## config.mk

```make
export PLATFORM = asap7
export DESIGN_NAME = fetch_queue_flat
export DESIGN_NICKNAME = d
export VERILOG_FILES = /design/src/rtl/fetch_queue_if.sv /design/src/rtl/fetch_queue.sv /design/src/flat_wrapper.sv
export SDC_FILE = /design/constraint.sdc
export NUM_CORES = 1
export LEC_CHECK = 0
export ABC_AREA = 1
export BUFFER_PORTS_ARGS = -buffer_cell BUFx3_ASAP7_75t_R
export CAP_MARGIN = 20
export CORE_ASPECT_RATIO = 1.25
export CORE_UTILIZATION = 40
export CORNER = WC
export CTS_CLUSTER_SIZE = 40
export DETAILED_ROUTE_END_ITERATION = 10
export GPL_TIMING_DRIVEN = 0
export PLACE_DENSITY = 0.61
export REMOVE_ABC_BUFFERS = 1
export SETUP_SLACK_MARGIN = 20.0
export SLEW_MARGIN = 20
export SYNTH_ARGS = -nofsm -noshare
export SYNTH_HDL_FRONTEND = slang
export SYNTH_SLANG_ARGS = --single-unit
```

## constraint.sdc

```tcl
# times in ps, capacitances in fF
create_clock -name clk -period 410 [get_ports clk]
set_clock_uncertainty 5 [all_clocks]
set_input_delay 41 -clock clk [delete_from_list [all_inputs] [get_ports clk]]
set_output_delay 41 -clock clk [all_outputs]
set_load 5 [all_outputs]
```

## src/rtl/fetch_queue_if.sv

```systemverilog
// ROM read bus plus instruction valid/ready handshake and redirect request.
// The fetch_queue side uses the master modport; the ROM/consumer side uses slave.
interface fetch_queue_if #(
    parameter int D = 12,
    parameter int W = 9
);
    logic [D-1:0] rom_addr;
    logic         rom_rd;
    logic [W-1:0] rom_data;
    logic [W-1:0] instr;
    logic [D-1:0] instr_pc;
    logic         instr_valid;
    logic         instr_ready;
    logic         redirect;
    logic [D-1:0] redirect_target;

    modport master (
        output rom_addr, rom_rd, instr, instr_pc, instr_valid,
        input  rom_data, instr_ready, redirect, redirect_target
    );

    modport slave (
        input  rom_addr, rom_rd, instr, instr_pc, instr_valid,
        output rom_data, instr_ready, redirect, redirect_target
    );
endinterface

```

## src/rtl/fetch_queue.sv

```systemverilog
// Instruction fetch front end: PC owner, 1-cycle ROM reader, prefetch FIFO and redirect squash.
// Define FETCH_PERF_EN to enable the perf_bubbles counter (tied to zero otherwise).
module fetch_queue #(
    parameter int D          = 12,
    parameter int W          = 9,
    parameter int DEPTH      = 2,
    parameter int START_ADDR = 0,
    parameter int END_ADDR   = 128
) (
    input  logic          clk,
    input  logic          reset,
    input  logic          start,
    fetch_queue_if.master fq,
    output logic          busy,
    output logic          done,
    output logic [15:0]   perf_bubbles
);
    localparam int PW = $clog2(DEPTH);
    localparam int CW = PW + 1;
    localparam logic [D-1:0] START_PC = D'(START_ADDR);
    localparam logic [D-1:0] END_PC   = D'(END_ADDR);

    typedef enum logic [1:0] {IDLE, RUN, DONE} state_t;

    state_t        state_reg, state_next;
    logic [D-1:0]  pc_reg, pc_next;
    logic [PW-1:0] rd_ptr_reg, wr_ptr_reg;
    logic [CW-1:0] count_reg, count_next;
    logic          inflight_reg;
    logic [D-1:0]  inflight_pc_reg;

    logic [W-1:0]  code_mem [DEPTH];
    logic [D-1:0]  pc_mem   [DEPTH];

    logic          start_ok;
    logic          redirect_ok;
    logic          has_head;
    logic          pop;
    logic          push;
    logic          issue;
    logic [D-1:0]  fetch_pc;
    logic [CW:0]   occupancy;

    always_comb begin
        start_ok    = start && (state_reg != RUN);
        redirect_ok = fq.redirect && (state_reg == RUN);
        has_head    = (count_reg != '0);
        pop         = has_head && fq.instr_ready;
        // A return that coincides with a redirect belongs to the wrong path.
        push        = inflight_reg && !redirect_ok;
        // The start cycle already reads START_ADDR so the first instruction is valid two cycles later.
        fetch_pc    = start_ok ? START_PC : pc_reg;
        // A same-cycle pop frees a slot, which sustains one instruction per cycle.
        occupancy   = {1'b0, count_reg} + (CW+1)'(inflight_reg) - (CW+1)'(pop);
        issue       = (start_ok || ((state_reg == RUN) && !redirect_ok))
                      && (fetch_pc != END_PC)
                      && (occupancy < (CW+1)'(DEPTH));

        state_next = state_reg;
        unique case (state_reg)
            IDLE, DONE: if (start) state_next = RUN;
            RUN: begin
                if ((pc_reg == END_PC) && !has_head && !inflight_reg && !redirect_ok)
                    state_next = DONE;
            end
            default: state_next = IDLE;
        endcase

        pc_next = pc_reg;
        if (redirect_ok)
            pc_next = fq.redirect_target;
        else if (issue)
            pc_next = fetch_pc + D'(1);
        else if (start_ok)
            pc_next = START_PC;

        count_next = count_reg;
        if (redirect_ok)
            count_next = '0;
        else if (push && !pop)
            count_next = count_reg + CW'(1);
        else if (pop && !push)
            count_next = count_reg - CW'(1);
    end

    always_ff @(posedge clk or negedge reset) begin
        if (!reset) begin
            state_reg       <= IDLE;
            pc_reg          <= START_PC;
            rd_ptr_reg      <= '0;
            wr_ptr_reg      <= '0;
            count_reg       <= '0;
            inflight_reg    <= 1'b0;
            inflight_pc_reg <= '0;
        end else begin
            state_reg    <= state_next;
            pc_reg       <= pc_next;
            count_reg    <= count_next;
            inflight_reg <= issue;
            if (issue)
                inflight_pc_reg <= fetch_pc;
            if (redirect_ok) begin
                rd_ptr_reg <= '0;
                wr_ptr_reg <= '0;
            end else begin
                if (push)
                    wr_ptr_reg <= wr_ptr_reg + PW'(1);
                if (pop)
                    rd_ptr_reg <= rd_ptr_reg + PW'(1);
            end
        end
    end

    // Storage needs no reset: the head is masked to zero whenever the FIFO is empty.
    always_ff @(posedge clk) begin
        if (push) begin
            code_mem[wr_ptr_reg] <= fq.rom_data;
            pc_mem[wr_ptr_reg]   <= inflight_pc_reg;
        end
    end

    assign fq.rom_rd      = issue;
    assign fq.rom_addr    = fetch_pc;
    assign fq.instr_valid = has_head;
    assign fq.instr       = has_head ? code_mem[rd_ptr_reg] : '0;
    assign fq.instr_pc    = has_head ? pc_mem[rd_ptr_reg] : '0;
    assign busy           = (state_reg == RUN);
    assign done           = (state_reg == DONE);

`ifdef FETCH_PERF_EN
    logic [15:0] bubbles_reg;

    always_ff @(posedge clk or negedge reset) begin
        if (!reset)
            bubbles_reg <= '0;
        else if (start_ok)
            bubbles_reg <= '0;
        else if ((state_reg == RUN) && !has_head && (bubbles_reg != 16'hFFFF))
            bubbles_reg <= bubbles_reg + 16'd1;
    end

    assign perf_bubbles = bubbles_reg;
`else
    assign perf_bubbles = 16'd0;
`endif
endmodule

```

## src/flat_wrapper.sv

```systemverilog
// flat-port wrapper written by rule: the top's interface ports become plain ports
module fetch_queue_flat 
#(
    parameter int D          = 12,
    parameter int W          = 9,
    parameter int DEPTH      = 2,
    parameter int START_ADDR = 0,
    parameter int END_ADDR   = 128
)
  (clk, reset, start, busy, done, perf_bubbles, fq_rom_addr, fq_rom_rd, fq_instr, fq_instr_pc, fq_instr_valid, fq_rom_data, fq_instr_ready, fq_redirect, fq_redirect_target);
  fetch_queue_if #(.D(D), .W(W)) fq_i ();
  input  logic clk;
  input  logic reset;
  input  logic start;
  output logic busy;
  output logic done;
  output logic [15:0] perf_bubbles;
  output wire logic [$bits(fq_i.rom_addr)-1:0] fq_rom_addr;
  output wire logic [$bits(fq_i.rom_rd)-1:0] fq_rom_rd;
  output wire logic [$bits(fq_i.instr)-1:0] fq_instr;
  output wire logic [$bits(fq_i.instr_pc)-1:0] fq_instr_pc;
  output wire logic [$bits(fq_i.instr_valid)-1:0] fq_instr_valid;
  input wire logic [$bits(fq_i.rom_data)-1:0] fq_rom_data;
  input wire logic [$bits(fq_i.instr_ready)-1:0] fq_instr_ready;
  input wire logic [$bits(fq_i.redirect)-1:0] fq_redirect;
  input wire logic [$bits(fq_i.redirect_target)-1:0] fq_redirect_target;
  assign fq_rom_addr = fq_i.rom_addr;
  assign fq_rom_rd = fq_i.rom_rd;
  assign fq_instr = fq_i.instr;
  assign fq_instr_pc = fq_i.instr_pc;
  assign fq_instr_valid = fq_i.instr_valid;
  assign fq_i.rom_data = fq_rom_data;
  assign fq_i.instr_ready = fq_instr_ready;
  assign fq_i.redirect = fq_redirect;
  assign fq_i.redirect_target = fq_redirect_target;
  fetch_queue #(.D(D), .W(W), .DEPTH(DEPTH), .START_ADDR(START_ADDR), .END_ADDR(END_ADDR)) u_core (.clk(clk), .reset(reset), .start(start), .fq(fq_i), .busy(busy), .done(done), .perf_bubbles(perf_bubbles));
endmodule
```

## asap7_excerpts/config.mk

```make
# From asap7/config.mk (excerpt)
# A value set with ?= is a default, which the design's own settings replace.
export DONT_USE_CELLS          = *x1p*_ASAP7* *xp*_ASAP7*
export DONT_USE_CELLS          += SDF* ICG*
export IO_PLACER_H             ?= M4
export IO_PLACER_V             ?= M5
export MIN_ROUTING_LAYER       ?= M2
export MIN_CLK_ROUTING_LAYER   ?= M4
export MAX_ROUTING_LAYER       ?= M7
```

## asap7_excerpts/tech.lef

```lef
# From asap7/lef/asap7_tech_1x_201209.lef (excerpt)
LAYER M2
  TYPE ROUTING ;
  DIRECTION HORIZONTAL ;
  WIDTH 0.018 ;
  PITCH 0.045 0.036 ;
END M2
LAYER M3
  TYPE ROUTING ;
  DIRECTION VERTICAL ;
  PITCH 0.036 ;
  WIDTH 0.018 ;
END M3
LAYER M4
  TYPE ROUTING ;
  DIRECTION HORIZONTAL ;
  PITCH 0.048 ;
  WIDTH 0.024 ;
END M4
LAYER M5
  TYPE ROUTING ;
  DIRECTION VERTICAL ;
  PITCH 0.048 ;
  WIDTH 0.024 ;
END M5
LAYER M6
  TYPE ROUTING ;
  DIRECTION HORIZONTAL ;
  PITCH 0.064 ;
  WIDTH 0.032 ;
END M6
LAYER M7
  TYPE ROUTING ;
  DIRECTION VERTICAL ;
  PITCH 0.064 ;
  WIDTH 0.032 ;
  TYPE ROUTING ;
  DIRECTION VERTICAL ;
END M7
# From asap7/lef/asap7sc7p5t_28_R_1x_220121a.lef (excerpt)
SITE asap7sc7p5t
  CLASS CORE ;
  SIZE 0.054 BY 0.270 ;
END asap7sc7p5t
```

## asap7_excerpts/setRC.tcl

```tcl
# From asap7/setRC.tcl (excerpt)
# Resistance in kohm and capacitance in fF, per um of wire. Final timing uses extracted values instead.
set_layer_rc -layer M2 -resistance 4.62311E-02 -capacitance 1.84542E-01
set_layer_rc -layer M3 -resistance 3.63251E-02 -capacitance 1.53955E-01
set_layer_rc -layer M4 -resistance 2.03083E-02 -capacitance 1.89434E-01
set_layer_rc -layer M5 -resistance 1.93005E-02 -capacitance 1.71593E-01
set_layer_rc -layer M6 -resistance 1.18619E-02 -capacitance 1.76146E-01
set_layer_rc -layer M7 -resistance 1.25311E-02 -capacitance 1.47030E-01
set_wire_rc -signal -resistance 3.23151E-02 -capacitance 1.73323E-01
set_wire_rc -clock -resistance 5.13971E-02 -capacitance 1.44549E-01
```

## asap7_excerpts/cells.lib

```liberty
/* An excerpt, not the whole library; the values are those that the flow read. Cells: for some kinds
   of gate, the type with the most total area after synthesis of the first run. Some cells of the
   worst setup path after layout of the first run are included. Delay tables are given for some arcs
   of that path. The other tables are samples, cut to their first index points. All files have the
   units and conditions of the first. Other cells, attributes and tables are omitted. */
/* asap7/lib/NLDM/asap7sc7p5t_AO_RVT_SS_nldm_211120.lib.gz */
library (asap7sc7p5t_AO_RVT_SS_nldm_211120) {
  delay_model : table_lookup;
  capacitive_load_unit (1,ff);
  leakage_power_unit : "1pW";
  time_unit : "1ps";
  voltage_unit : "1V";
  input_threshold_pct_fall : 50;
  input_threshold_pct_rise : 50;
  nom_temperature : 100;
  nom_voltage : 0.63;
  output_threshold_pct_fall : 50;
  output_threshold_pct_rise : 50;
  slew_lower_threshold_pct_fall : 10;
  slew_lower_threshold_pct_rise : 10;
  slew_upper_threshold_pct_fall : 90;
  slew_upper_threshold_pct_rise : 90;
  operating_conditions (PVT_0P63V_100C) {
    process : 1;
    temperature : 100;
    voltage : 0.63;
  }
  cell (AO21x1_ASAP7_75t_R) {
    area : 0.08748;
    leakage_power () {
      value : 1595.57;
    }
    pin (Y) {
      direction : output;
      function : "(A1 * A2) + (B)";
    }
    pin (A1) {
      direction : input;
      capacitance : 0.514506;
    }
    pin (A2) {
      direction : input;
      capacitance : 0.528252;
    }
    pin (B) {
      direction : input;
      capacitance : 0.529141;
    }
  }
}
/* asap7/lib/NLDM/asap7sc7p5t_INVBUF_RVT_SS_nldm_220122.lib.gz */
library (asap7sc7p5t_INVBUF_RVT_SS_nldm_211120) {
  lu_table_template (delay_template_7x7_x1) {
    variable_1 : input_net_transition;
    variable_2 : total_output_net_capacitance;
  }
  cell (BUFx6f_ASAP7_75t_R) {
    area : 0.1458;
    pin (Y) {
      direction : output;
      function : "A";
      timing () {
        related_pin : "A";
        timing_sense : positive_unate;
        timing_type : combinational;
        cell_fall (delay_template_7x7_x1) {
          index_1 ("5, 10, 20, 40, 80, 160, 320");
          index_2 ("2.88, 5.76, 11.52, 23.04, 46.08, 92.16, 184.32");
          values ( \
            "23.4347, 26.8166, 32.4494, 42.4492, 61.4884, 99.0754, 174.014", \
            "25.3251, 28.6431, 34.2268, 44.2316, 63.2571, 100.827, 175.808", \
            "28.8082, 32.1925, 37.8381, 47.8333, 66.8814, 104.484, 179.415", \
            "35.6888, 39.0962, 44.7122, 54.6717, 73.7153, 111.175, 186.126", \
            "45.8207, 49.4843, 55.4354, 65.6246, 84.6795, 122.125, 197.015", \
            "59.1864, 63.2342, 69.599, 80.1976, 99.4632, 136.81, 211.456", \
            "76.2117, 80.7925, 87.8708, 99.0524, 118.571, 156.154, 230.7" \
          );
        }
      }
    }
    pin (A) {
      direction : input;
      capacitance : 1.11924;
    }
  }
  cell (INVx1_ASAP7_75t_R) {
    area : 0.04374;
    leakage_power () {
      value : 707.158;
    }
    pin (Y) {
      direction : output;
      function : "!A";
    }
    pin (A) {
      direction : input;
      capacitance : 0.578766;
    }
  }
}
/* asap7/lib/NLDM/asap7sc7p5t_OA_RVT_SS_nldm_211120.lib.gz */
library (asap7sc7p5t_OA_RVT_SS_nldm_211120) {
  cell (OA21x2_ASAP7_75t_R) {
    area : 0.10206;
    leakage_power () {
      value : 2495.68;
    }
    pin (Y) {
      direction : output;
      function : "(A1 * B) + (A2 * B)";
    }
    pin (A1) {
      direction : input;
      capacitance : 0.513005;
    }
    pin (A2) {
      direction : input;
      capacitance : 0.542924;
    }
    pin (B) {
      direction : input;
      capacitance : 0.531608;
    }
  }
}
/* asap7/lib/NLDM/asap7sc7p5t_SEQ_RVT_SS_nldm_220123.lib */
library (asap7sc7p5t_SEQ_RVT_SS_nldm_220123) {
  power_lut_template (passive_power_template_7x1) {
    variable_1 : input_transition_time;
  }
  cell (DFFHQNx1_ASAP7_75t_R) {
    area : 0.2916;
    leakage_power () {
      value : 3148.24;
    }
    pin (QN) {
      direction : output;
      function : "IQN";
    }
    pin (CLK) {
      direction : input;
      capacitance : 0.446638;
      internal_power () {
        when : "(!D * !QN)";
        fall_power (passive_power_template_7x1) {
          index_1 ("5, 10, 20");
          values ( \
            "0.451302, 0.449199, 0.445102" \
          );
        }
      }
    }
    pin (D) {
      direction : input;
      capacitance : 0.524726;
    }
    ff (IQN,IQNN) {
      clocked_on : "CLK";
      next_state : "!D";
    }
  }
}
/* asap7/lib/NLDM/asap7sc7p5t_SIMPLE_RVT_SS_nldm_211120.lib.gz */
library (asap7sc7p5t_SIMPLE_RVT_SS_nldm_211120) {
  lu_table_template (delay_template_7x7_x1) {
    variable_1 : input_net_transition;
    variable_2 : total_output_net_capacitance;
  }
  power_lut_template (power_template_7x7_x1) {
    variable_1 : input_transition_time;
    variable_2 : total_output_net_capacitance;
  }
  cell (NAND2x1_ASAP7_75t_R) {
    area : 0.08748;
    pin (Y) {
      direction : output;
      function : "(!A) + (!B)";
      timing () {
        related_pin : "B";
        timing_sense : negative_unate;
        timing_type : combinational;
        cell_rise (delay_template_7x7_x1) {
          index_1 ("5, 10, 20, 40, 80, 160, 320");
          index_2 ("0.72, 1.44, 2.88, 5.76, 11.52, 23.04, 46.08");
          values ( \
            "12.3744, 17.2705, 26.6898, 45.2205, 82.0822, 155.694, 302.851", \
            "13.9611, 18.9133, 28.3629, 46.9443, 83.8282, 157.491, 304.64", \
            "17.548, 22.3197, 31.8669, 50.5575, 87.4359, 161.049, 308.168", \
            "23.1055, 29.3877, 39.2225, 57.8283, 94.6082, 168.332, 315.63", \
            "30.7731, 39.3122, 52.6255, 72.7843, 109.539, 182.741, 330.503", \
            "41.2719, 53.0757, 71.5333, 99.1841, 140.36, 213.306, 360.3", \
            "56.4957, 71.9807, 96.7436, 134.789, 192.036, 275.345, 422.132" \
          );
        }
      }
    }
    pin (A) {
      direction : input;
      capacitance : 0.924899;
    }
    pin (B) {
      direction : input;
      capacitance : 0.924444;
    }
  }
  cell (NOR2x1_ASAP7_75t_R) {
    area : 0.08748;
    leakage_power () {
      value : 1352.53;
    }
    pin (Y) {
      direction : output;
      function : "(!A * !B)";
      internal_power () {
        related_pin : "B";
        rise_power (power_template_7x7_x1) {
          index_1 ("5, 10, 20");
          index_2 ("0.72, 1.44");
          values ( \
            "0.179063, 0.181669", \
            "0.174262, 0.177388", \
            "0.170389, 0.172932" \
          );
        }
      }
    }
    pin (A) {
      direction : input;
      capacitance : 0.940205;
    }
    pin (B) {
      direction : input;
      capacitance : 0.955654;
    }
  }
}
```

Use of the excerpt's cells after synthesis of the first run
{"cell": "DFFHQNx1", "n": 42, "total_area_um2": 12.247}
{"cell": "NOR2x1", "n": 69, "total_area_um2": 6.036}
{"cell": "AO21x1", "n": 55, "total_area_um2": 4.811}
{"cell": "OA21x2", "n": 34, "total_area_um2": 3.470}
{"cell": "INVx1", "n": 69, "total_area_um2": 3.018}
{"cell": "NAND2x1", "n": 21, "total_area_um2": 1.837}
{"cell": "BUFx6f", "n": 3, "total_area_um2": 0.437}
{"cell": "types not in the excerpt (25)", "n": 172, "total_area_um2": 27.308}
{"cell": "all cells", "n": 465, "total_area_um2": 59.166}

Cell delays on the worst setup path of the routed design of the first run
With extracted wires. A load is pins plus wire; the timer also models wire resistance, so a delay can differ from the table's value at that load.
{"block": "layout_launch", "kind": "register -> output", "launch_clk_at_ps": 91.8}
{"cell": "DFFASRHQNx1", "arc": "CLK -> QN", "edges": "rise -> fall", "wire_delay_in_ps": 0.0, "input_transition_ps": 37.7, "output_load_fF": 2.66, "arc_delay_ps": 113.2}
{"cell": "INVx1", "arc": "A -> Y", "edges": "fall -> rise", "wire_delay_in_ps": 0.2, "input_transition_ps": 58.2, "output_load_fF": 1.35, "arc_delay_ps": 29.9}
{"cell": "AND3x1", "arc": "A -> Y", "edges": "rise -> rise", "wire_delay_in_ps": 0.1, "input_transition_ps": 35.3, "output_load_fF": 1.05, "arc_delay_ps": 43.5}
{"cell": "OAI21x1", "arc": "A2 -> Y", "edges": "rise -> fall", "wire_delay_in_ps": 0.1, "input_transition_ps": 25.1, "output_load_fF": 1.02, "arc_delay_ps": 17.4}
{"cell": "NAND2x1", "arc": "B -> Y", "edges": "fall -> rise", "wire_delay_in_ps": 0.1, "input_transition_ps": 28.1, "output_load_fF": 1.19, "arc_delay_ps": 23.3}
{"cell": "AOI21x1", "arc": "B -> Y", "edges": "rise -> fall", "wire_delay_in_ps": 0.1, "input_transition_ps": 28.5, "output_load_fF": 1.86, "arc_delay_ps": 21.6}
{"cell": "BUFx6f", "arc": "A -> Y", "edges": "fall -> fall", "wire_delay_in_ps": 0.2, "input_transition_ps": 29.4, "output_load_fF": 3.05, "arc_delay_ps": 32.1}
{"cell": "BUFx12f", "arc": "A -> Y", "edges": "fall -> fall", "wire_delay_in_ps": 0.5, "input_transition_ps": 13.0, "output_load_fF": 2.85, "arc_delay_ps": 24.8}
{"cell": "BUFx12f", "arc": "A -> Y", "edges": "fall -> fall", "wire_delay_in_ps": 0.3, "input_transition_ps": 10.1, "output_load_fF": 2.98, "arc_delay_ps": 23.8}
{"cell": "BUFx12f", "arc": "A -> Y", "edges": "fall -> fall", "wire_delay_in_ps": 0.3, "input_transition_ps": 10.1, "output_load_fF": 3.00, "arc_delay_ps": 23.8}
{"cell": "BUFx12f", "arc": "A -> Y", "edges": "fall -> fall", "wire_delay_in_ps": 0.3, "input_transition_ps": 10.2, "output_load_fF": 5.28, "arc_delay_ps": 25.1}
{"block": "layout_capture", "arrival_time_ps": 473.2, "t_required_ps": 364.0, "setup_slack_ps": -109.2}

==> results of run 1 <==
-- final timing paths --
check | from | end | slack, ps | depth (start not counted)
min | fq_redirect_target[0] | u_core.pc_reg[0] | 12 | 5
max reg2reg | u_core.count_reg[1] | u_core.count_reg[1] | -95 | 14
max | u_core.count_reg[1] | fq_rom_rd | -109 | 10
min reg2reg | u_core.pc_mem[0][1] | u_core.pc_mem[0][1] | 91 | 2
max in group asynchronous | reset | u_core.inflight_reg | 326 | 3
min in group asynchronous | reset | u_core.inflight_pc_reg[3] | 20 | 3
-- Yosys cell counts (all sizes together) --
| cell type | count | area (sq um) |
|---|---|---|
| AND2 | 21 | 1.90 |
| XNOR2 | 1 | 0.160 |
| DFFHQN | 42 | 12.2 |
| AOI21 | 23 | 2.68 |
| OR5 | 1 | 0.117 |
| XOR2 | 6 | 0.962 |
| AND4 | 3 | 0.306 |
| AO21 | 62 | 5.53 |
| OAI21 | 13 | 1.52 |
| NAND3 | 15 | 2.41 |
| TIEHI | 1 | 0.0437 |
| DFFASRHQN | 31 | 11.8 |
| BUF | 38 | 3.56 |
| AO22 | 1 | 0.146 |
| INV | 72 | 3.30 |
| OA21 | 34 | 3.47 |
| TIELO | 1 | 0.0437 |
| NAND2 | 22 | 1.98 |
| AND3 | 5 | 0.437 |
| OAI22 | 2 | 0.292 |
| NOR2 | 71 | 6.33 |
-- through the flow --
| stage | utilization [%] | worst slack, ps | area, sq um | hold WS, ps | cells |
|---|---|---|---|---|---|
| floorplan | - | -290 | 57.6 | 7.75 | 472 |
| global placement | 45.2 | -319 | 65.9 | 64.9 | 634 |
| detailed placement | 47.0 | -129 | 68.5 | 65.3 | 654 |
| CTS | 56.4 | -108 | 82.2 | 8.24 | 777 |
| global route | 58.6 | -131 | 85.4 | 7.42 | 782 |
| finish | 58.6 | -109 | 85.4 | 12.4 | 782 |
-- power groups by stage --
stage	logic (mW)	registers (mW)	clock network, mW
2_1_floorplan	0.431	0.337	0
3_3_place_gp	0.536	0.345	0
3_5_place_dp	0.569	0.339	0
4_1_cts	0.686	0.331	0.132
5_1_grt	0.746	0.344	0.138
6_report	0.715	0.339	0.131
-- what timing repair did --
action	CTS	global route
gates resized for setup	72	67
endpoints found under the setup margin	108	107
gates cloned	7	0
hold buffers	44	0
endpoints found under the hold margin	63	0
setup buffers	60	11
pin swaps	8	13
-- per-layer routing --
layer | up-vias | global-route usage (%)
M1 | 1831 | -
M2 | 2356 | 15.8
M3 | 175 | 18.0
M4 | 60 | 1.37
M5 | 0 | 3.23
M6 | 0 | 0
M7 | - | 0
-- layout make-up --
cell class                      count  area, sq um  area share, %
Multi-Input combinational cell    283         30.8           36.0
Sequential cell                    73         24.0           28.1
Timing Repair Buffer              187         19.4           22.7
Inverter                           72         3.54           4.15
Tap cell                          100         2.92           3.42
Tie cell                           47         2.06           2.41
Clock buffer                       11         1.56           1.83
Clock inverter                      5        0.714          0.837
Timing Repair inverter              4        0.452          0.529
-- logic make-up (layout without fill, tap and decap cells) --
family / count (synthesis) / in the layout / share of synthesized area, %
buffers and inverters: 110 / 279 / 11.6
and+or+nand+nor: 138 / 141 / 22.8
other: 2 / 47 / 0.148
AOI/OAI and AO/OA: 135 / 135 / 23.0
DFF: 73 / 73 / 40.6
xor gates and xnor gates: 7 / 7 / 1.90
-- tightest hold or removal path: cells and delay by family --
kind,cells,cell delay (ps)
compound gates,1,12
buf+inv,4,85
==> results.sh, run 1 <==
export IMPL_violations="setup timing"
export IMPL_ys_ff_latch=73
export IMPL_min_path_type="primary input to flop"
export IMPL_cp_end_kind="output pin"
export IMPL_num_io_pins=79
export IMPL_final_layout_size_suffix_gt1_share_pct=47.5
export IMPL_synth_cells=465
export IMPL_switching_share_pct=40.3
export IMPL_cp_data_arrival_time_ps=473
export IMPL_largestRegisters="u_core.pc_mem x24, u_core.code_mem x18"
export IMPL_seq_power_share_pct=28.6
export IMPL_vdd_drop_max_v=0.00587
export IMPL_crit_buf_inv=6
export IMPL_cts_path_max_buffers=2
export IMPL_max_cap_violations=0
export IMPL_finalSetupTns_ps=-4430
export IMPL_synth_cell_type_count=32
export IMPL_vias=4422
export IMPL_mostFrequentLayoutCells="75 x BUFx2, 72 x BUFx3, 61 x INVx1"
export IMPL_status="finished, violations left"
export IMPL_port_buffers=62
export IMPL_cts_buffers=9
export IMPL_overflow=0
export IMPL_m2_length_microns=449
export IMPL_top_layer="M5"
export IMPL_largest_register="u_core.pc_mem"
export IMPL_routed_via_density=5.65
export IMPL_cts_root_buf="BUFx4"
export IMPL_die_h_microns=15.6
export IMPL_start_util_pct=40.6
export IMPL_worstMarginPinSlew_ps=215
export IMPL_coreArea_sq_um=146
export IMPL_crit_required_ps=364
export IMPL_num_rows=50
export IMPL_cp_common_cell="BUFx12f"
export IMPL_slew_limit_headroom_pct=32.8
export IMPL_syn_area_sq_um=59.2
export IMPL_period_minus_slack_ps=519
export IMPL_critPathKind="flop to output pin"
export IMPL_drtIter0Drc=57
export IMPL_period_share_pct=127
export IMPL_cts_tree="built"
export IMPL_grt_usage_pct=7.97
export IMPL_final_common_cell="BUFx2"
export IMPL_antennaDiodeCount=0
export IMPL_drtPass1Iterations=3
export IMPL_routed_wl_mm=1.27
export IMPL_clkTransAtPathRegs_ps=39
export IMPL_area_growth_pct=44.3
export IMPL_path_cells="INVx1 -> AND3x1 -> OAI21x1 -> NAND2x1 -> AOI21x1 -> BUFx6f -> BUFx12f -> BUFx12f -> BUFx12f -> BUFx12f"
export IMPL_cp_max_fo=3
export IMPL_startpoint_type="flop"
export IMPL_place_gp_congestion=0.521
export IMPL_routed_wl_m3_microns=689
export IMPL_finalMaxSlewViolations=0
export IMPL_wl_m4_microns=76
export IMPL_clkPwrFrac_pct=11.0
export IMPL_dieArea_sq_um=201
export IMPL_yosysSeqAreaShare_pct=40.6
export IMPL_setup_slack_ps=-109
export IMPL_cp_slowest_cell="DFFASRHQNx1"
export IMPL_grt_max_degree=32
export IMPL_pwr_share_comb_pct=60.3
export IMPL_leakage_nw=1060
export IMPL_first_global_vias=4489
export IMPL_max_freq_ghz=1.93
export IMPL_ys_warn_count=1
export IMPL_drc=0
export IMPL_p_int_uw=707
export IMPL_p_sw_uw=477
export IMPL_clk_latency_ps=93
export IMPL_setup_violations=96
export IMPL_largest_register_ffs=24
export IMPL_cp_top_family="buffers and inverters"
export IMPL_fillers=752
export IMPL_powerDensity_nw_per_um2=13900
export IMPL_clock_sinks=73
export IMPL_die_width_microns=12.9
export IMPL_finalHoldViolCount=0
export IMPL_postRouteAntennaNets=0
export IMPL_wl_per_cell_microns=1.63
export IMPL_grt_pass1_wl_mm=2.06
export IMPL_hpwl_microns=822
export IMPL_critPathMaxStageDelay_ps=113
export IMPL_rsz0062_at_grt="true"
export IMPL_total_power_mw=1.18
export IMPL_syn_avg_cell_area_sq_um=0.127
export IMPL_fin_nets=703
export IMPL_htreeDepth=3
No activity file was read; power rests on OpenSTA's default activity.
==> run 2: changes to the inputs <==
--- a/config.mk
+++ b/config.mk
@@ -9,12 +9,12 @@
 export BUFFER_PORTS_ARGS = -buffer_cell BUFx3_ASAP7_75t_R
 export CAP_MARGIN = 20
 export CORE_ASPECT_RATIO = 1.25
-export CORE_UTILIZATION = 40
+export CORE_UTILIZATION = 50
 export CORNER = WC
 export CTS_CLUSTER_SIZE = 40
 export DETAILED_ROUTE_END_ITERATION = 10
 export GPL_TIMING_DRIVEN = 0
-export PLACE_DENSITY = 0.61
+export PLACE_DENSITY = 0.73
 export REMOVE_ABC_BUFFERS = 1
 export SETUP_SLACK_MARGIN = 20.0
 export SLEW_MARGIN = 20
==> run 2 against run 1 <==
Effect of this change:
- the run still ends with setup timing unresolved
- combinational power is 6.0% higher
- sequential share of layout area is 0.29 points lower
- setup slack better by 26 ps
- largest power group unchanged
- first-iteration DRC count is 67% higher
- fmax is 5.3% higher
- core utilization is 17 points higher
- sequential power is 2% lower
==> results.sh, run 2 (synthesized netlist as in run 1, its figures left out) <==
export IMPL_final_common_cell="BUFx2"
export IMPL_cts_path_max_buffers=2
export IMPL_powerDensity_nw_per_um2=14300
export IMPL_slew_limit_headroom_pct=33.6
export IMPL_setup_slack_ps=-83.1
export IMPL_seq_power_share_pct=26.9
export IMPL_start_util_pct=51.5
export IMPL_vias=4728
export IMPL_p_sw_uw=478
export IMPL_port_buffers=62
export IMPL_crit_required_ps=364
export IMPL_drtIter0Drc=95
export IMPL_period_share_pct=120
export IMPL_finalSetupTns_ps=-4227
export IMPL_finalHoldViolCount=0
export IMPL_drc=0
export IMPL_largest_register_ffs=24
export IMPL_critPathKind="flop to output pin"
export IMPL_fin_util_pct=75.1
export IMPL_grt_usage_pct=9.79
export IMPL_p_int_uw=757
export IMPL_timing_hold_ws_ps=11.7
export IMPL_fin_nets=715
export IMPL_total_power_mw=1.24
export IMPL_wl_per_cell_microns=1.77
export IMPL_multiInputGateArea_sq_um=30.4
export IMPL_largest_register="u_core.pc_mem"
export IMPL_place_area_sq_um=67.8
export IMPL_clk_latency_ps=94
export IMPL_switching_share_pct=38.7
export IMPL_postRouteAntennaNets=0
export IMPL_max_cap_violations=0
export IMPL_min_path_type="primary input to flop"
export IMPL_cp_data_arrival_time_ps=447
export IMPL_largestRegisters="u_core.pc_mem x24, u_core.code_mem x18"
export IMPL_mostFrequentLayoutCells="94 x BUFx2, 64 x NOR2x1, 61 x INVx1"
export IMPL_final_cell_area_sq_um=86.3
export IMPL_setup_violations=98
export IMPL_cp_max_fo=3
export IMPL_dieArea_sq_um=166
export IMPL_place_gp_congestion=0.532
export IMPL_die_h_microns=14.2
export IMPL_grt_pass1_wl_mm=2.09
export IMPL_antennaDiodeCount=0
export IMPL_clkPwrFrac_pct=11.8
export IMPL_num_rows=44
export IMPL_grt_max_degree=32
export IMPL_vdd_drop_max_v=0.00538
export IMPL_fillers=475
export IMPL_overflow=0
export IMPL_coreArea_sq_um=115
export IMPL_rsz0062_at_grt="true"
export IMPL_first_global_vias=4511
export IMPL_seq_area_sq_um=24.0
export IMPL_clkTransAtPathRegs_ps=35
export IMPL_num_io_pins=79
export IMPL_final_layout_size_suffix_gt1_share_pct=46.0
export IMPL_violations="setup timing"
export IMPL_cts_tree="built"
export IMPL_status="finished, violations left"
export IMPL_finalMaxSlewViolations=0
export IMPL_hpwl_microns=796
export IMPL_routed_via_density=6.05
export IMPL_pwr_share_comb_pct=61.3
export IMPL_area_growth_pct=45.8
export IMPL_htreeDepth=3
export IMPL_drtPass1Iterations=3
export IMPL_cts_buffers=9
export IMPL_leakage_nw=1070
export IMPL_period_minus_slack_ps=493
export IMPL_startpoint_type="flop"
export IMPL_clock_sinks=73
export IMPL_cp_end_kind="output pin"
export IMPL_routed_wl_mm=1.38
export IMPL_max_freq_ghz=2.03
export IMPL_cts_root_buf="BUFx4"
export IMPL_die_width_microns=11.7
export IMPL_worstMarginPinSlew_ps=213
## run 2: worst paths after layout
check | start | to | cells past startpoint | slack [ps]
worst max-delay path | u_core.count_reg[1] | fq_rom_rd | 9 | -83
worst min-delay path | start | u_core.state_reg[1] | 5 | 12
worst max register to register | u_core.count_reg[1] | u_core.pc_reg[3] | 12 | -67
worst min register to register | u_core.pc_mem[1][11] | u_core.pc_mem[1][11] | 2 | 92
max in group asynchronous | reset | u_core.state_reg[1] | 3 | 325
min in group asynchronous | reset | u_core.pc_reg[4] | 3 | 22
## run 2: area by class of cell
cell class                      instances  area share, %
Inverter                               72           4.14
Tap cell                               88           2.97
Clock buffer                           14           2.54
Multi-Input combinational cell        281           35.3
Timing Repair Buffer                  202           24.3
Sequential cell                        73           27.8
Tie cell                               47           2.38
Timing Repair inverter                  3          0.423
Clock inverter                          2          0.169
## run 2: power groups by stage
stage	sequential (mW)	clock [mW]	combinational (mW)
global route	0.336	0.150	0.786
finish	0.333	0.145	0.758
CTS	0.331	0.144	0.706
global placement	0.344	0	0.534
floorplan	0.337	0	0.431
detailed placement	0.341	0	0.561
## run 2: what timing repair did
item | 4_1_cts | 5_1_grt
hold buffers | 46 | 5
endpoints found under the hold margin | 63 | 5
resized for setup | 126 | 39
setup buffers | 47 | 24
endpoints found under the setup margin | 106 | 106
gates cloned | 3 | 1
pin swaps | 22 | 18
## run 2: critical path: stages (launching register included)
cell	delay, ps
DFFASRHQNx1	108
INVx1	29
AND3x1	43
OAI21x1	18
NAND2x1	23
AOI21x1	23
BUFx6f	34
BUFx12f	25
BUFx12f	24
BUFx12f	25
## run 2: through the flow
| stage | worst slack (ps) | cells |
|---|---|---|
| 2_1_floorplan | -290 | 472 |
| 3_3_place_gp | -313 | 622 |
| 3_5_place_dp | -122 | 640 |
| 4_1_cts | -82.7 | 752 |
| 5_1_grt | -99.6 | 782 |
| 6_report | -83.1 | 782 |
## run 2: per-layer routing
layer	routed length, microns	track usage [%]	vias up	part of all wire, %
M1	-	-	1849	-
M3	762	21.9	269	55
M4	115	2.72	59	8.3
M2	453	19.5	2551	33
M6	0	0	0	0
M5	51	3.07	0	3.7
M7	0	0	-	0
==> run 3: changes to the inputs <==
--- a/config.mk
+++ b/config.mk
@@ -13,7 +13,6 @@
 export CORNER = WC
 export CTS_CLUSTER_SIZE = 40
 export DETAILED_ROUTE_END_ITERATION = 10
-export GPL_TIMING_DRIVEN = 0
 export PLACE_DENSITY = 0.73
 export REMOVE_ABC_BUFFERS = 1
 export SETUP_SLACK_MARGIN = 20.0
==> run 3 against run 2 <==
Effect of this change:
- the flow still finishes with violations (setup timing)
- clock-buffer cell count fell by 1
- clock power down 10%
- wire length up 11%
- critical path type unchanged
- highest routed layer unchanged
==> results.sh, run 3 (synthesized netlist as in run 1, its figures left out) <==
export IMPL_leakage_nw=1160
export IMPL_overflow=0
export IMPL_wl_per_cell_microns=1.96
export IMPL_port_buffers=62
export IMPL_cp_data_arrival_time_ps=437
export IMPL_setup_violations=99
export IMPL_max_cap_violations=0
export IMPL_finalMaxSlewViolations=0
export IMPL_cts_buffers=9
export IMPL_max_freq_ghz=2.07
export IMPL_antennaDiodeCount=0
export IMPL_rsz0062_at_grt="true"
export IMPL_post_place_ws_ps=-24.2
export IMPL_total_power_mw=1.27
export IMPL_num_io_pins=79
export IMPL_dieArea_sq_um=166
export IMPL_period_share_pct=118
export IMPL_p_sw_uw=511
export IMPL_cp_end_kind="output pin"
export IMPL_final_cell_area_sq_um=89.7
export IMPL_clk_latency_ps=94
export IMPL_place_area_sq_um=69.3
export IMPL_grt_max_degree=32
export IMPL_pwr_share_comb_pct=63.0
export IMPL_slew_limit_headroom_pct=33.7
export IMPL_drtIter0Drc=83
export IMPL_largestRegisters="u_core.pc_mem x24, u_core.code_mem x18"
export IMPL_fin_nets=715
export IMPL_routed_wl_mm=1.54
export IMPL_status="finished, violations left"
export IMPL_whs_path_depth=5
export IMPL_timing_hold_ws_ps=13.6
export IMPL_vdd_drop_max_v=0.00635
export IMPL_final_layout_size_suffix_gt1_share_pct=50.7
export IMPL_fillers=445
export IMPL_layout_cells_non_filler=782
export IMPL_reg2regPathDepth=12
export IMPL_clkTransAtPathRegs_ps=38
export IMPL_mostFrequentLayoutCells="81 x BUFx2, 61 x INVx1, 55 x AO21x1"
export IMPL_place_gp_congestion=0.542
export IMPL_powerDensity_nw_per_um2=14200
export IMPL_grt_usage_pct=10.8
export IMPL_min_path_type="primary input to flop"
export IMPL_drc=0
export IMPL_seq_power_share_pct=26.9
export IMPL_final_common_cell="BUFx2"
export IMPL_whs_endpoint="u_core.pc_reg[0]"
export IMPL_grt_pass1_wl_mm=2.26
export IMPL_cts_path_max_buffers=2
export IMPL_largest_register="u_core.pc_mem"
export IMPL_critPathKind="flop to output pin"
export IMPL_finalHoldViolCount=0
export IMPL_vias=4980
export IMPL_r2r_slack_ps=-60
export IMPL_timing_rr_end="u_core.inflight_pc_reg[5]"
export IMPL_drtPass1Iterations=3
export IMPL_cts_root_buf="BUFx4"
export IMPL_setup_slack_ps=-72.9
export IMPL_hold_start="fq_redirect_target[0]"
export IMPL_area_growth_pct=51.7
export IMPL_p_int_uw=762
export IMPL_hpwl_microns=820
export IMPL_startpoint_type="flop"
export IMPL_start_util_pct=51.5
export IMPL_worstMarginPinSlew_ps=212
export IMPL_htreeDepth=3
export IMPL_die_width_microns=11.7
export IMPL_cp_max_fo=8
export IMPL_crit_required_ps=364
export IMPL_largest_register_ffs=24
export IMPL_num_rows=44
export IMPL_place_inst=664
export IMPL_violations="setup timing"
export IMPL_coreArea_sq_um=115
export IMPL_first_global_vias=4708
export IMPL_reg2reg_from="u_core.count_reg[1]"
export IMPL_clkPwrFrac_pct=10.2
export IMPL_cts_tree="built"
export IMPL_routed_via_density=6.37
export IMPL_switching_share_pct=40.1
export IMPL_postRouteAntennaNets=0
export IMPL_die_h_microns=14.2
export IMPL_clock_sinks=73
export IMPL_period_minus_slack_ps=483
==> run 3: changes by cell type in the layout (fill, tap and decap cells not counted), sizes merged <==
cell / delta
INV: +1
AND2: -1
==> run 3: layer usage <==
metal | GRT usage (%) | up-vias | wire length [microns]
M1 | - | 1849 | -
M2 | 21.3 | 2716 | 480
M3 | 24.5 | 346 | 857
M4 | 2.94 | 69 | 149
M5 | 3.25 | 0 | 48
M6 | 0 | 0 | 0
M7 | 0 | - | 0
==> run 3: worst max path at each step <==
stage	start	end	slack, ps
detailed placement	u_core.state_reg[0]	u_core.count_reg[1]	-24
finish	u_core.count_reg[1]	fq_instr_pc[3]	-73
CTS	u_core.count_reg[1]	fq_instr[8]	-72
floorplan	u_core.state_reg[0]	u_core.pc_reg[6]	-290
global placement	u_core.state_reg[0]	u_core.count_reg[1]	-13
global route	u_core.count_reg[1]	fq_instr_pc[3]	-86
==> run 3: cell type report <==
class / count / area, sq um / share of cell area, %
Multi-Input combinational cell: 280 / 32.5 / 36.2
Tie cell: 47 / 2.06 / 2.29
Tap cell: 88 / 2.57 / 2.86
Clock buffer: 13 / 1.81 / 2.01
Timing Repair Buffer: 203 / 22.6 / 25.2
Timing Repair inverter: 3 / 0.408 / 0.455
Sequential cell: 73 / 24.0 / 26.7
Clock inverter: 3 / 0.248 / 0.276
Inverter: 72 / 3.54 / 3.95
==> run 3: power groups by stage <==
stage	registers, mW	clock network [mW]	logic (mW)
after floorplan	0.337	0	0.431
after detailed placement	0.335	0	0.584
after global routing	0.346	0.135	0.828
final	0.342	0.130	0.802
after global placement	0.334	0	0.578
after CTS	0.334	0.129	0.763
==> run 3: timing repair <==
| action | in CTS | in global routing |
|---|---|---|
| hold endpoints to repair | 63 | 3 |
| pin swaps | 35 | 19 |
| endpoints found under the setup margin | 107 | 108 |
| gates resized for setup | 198 | 42 |
| setup buffers | 36 | 13 |
| cloned | 9 | 1 |
| hold buffers | 44 | 3 |
==> run 3: through the flow <==
stage               utilization (%)  setup TNS [ps]
floorplan                         -          -10216
global placement               60.4            -203
detailed placement             60.4            -528
CTS                            75.6           -2738
global route                   78.1           -4598
finish                         78.1           -3389
==> run 3: worst max-delay path, cell delays in order (launching register included) <==
cell and delay [ps]:
DFFASRHQNx1 105, BUFx3 40, BUFx6f 26, AND2x4 30, INVx4 14, BUFx6f 29
OA21x2 33, OA21x2 34, BUFx6f 29
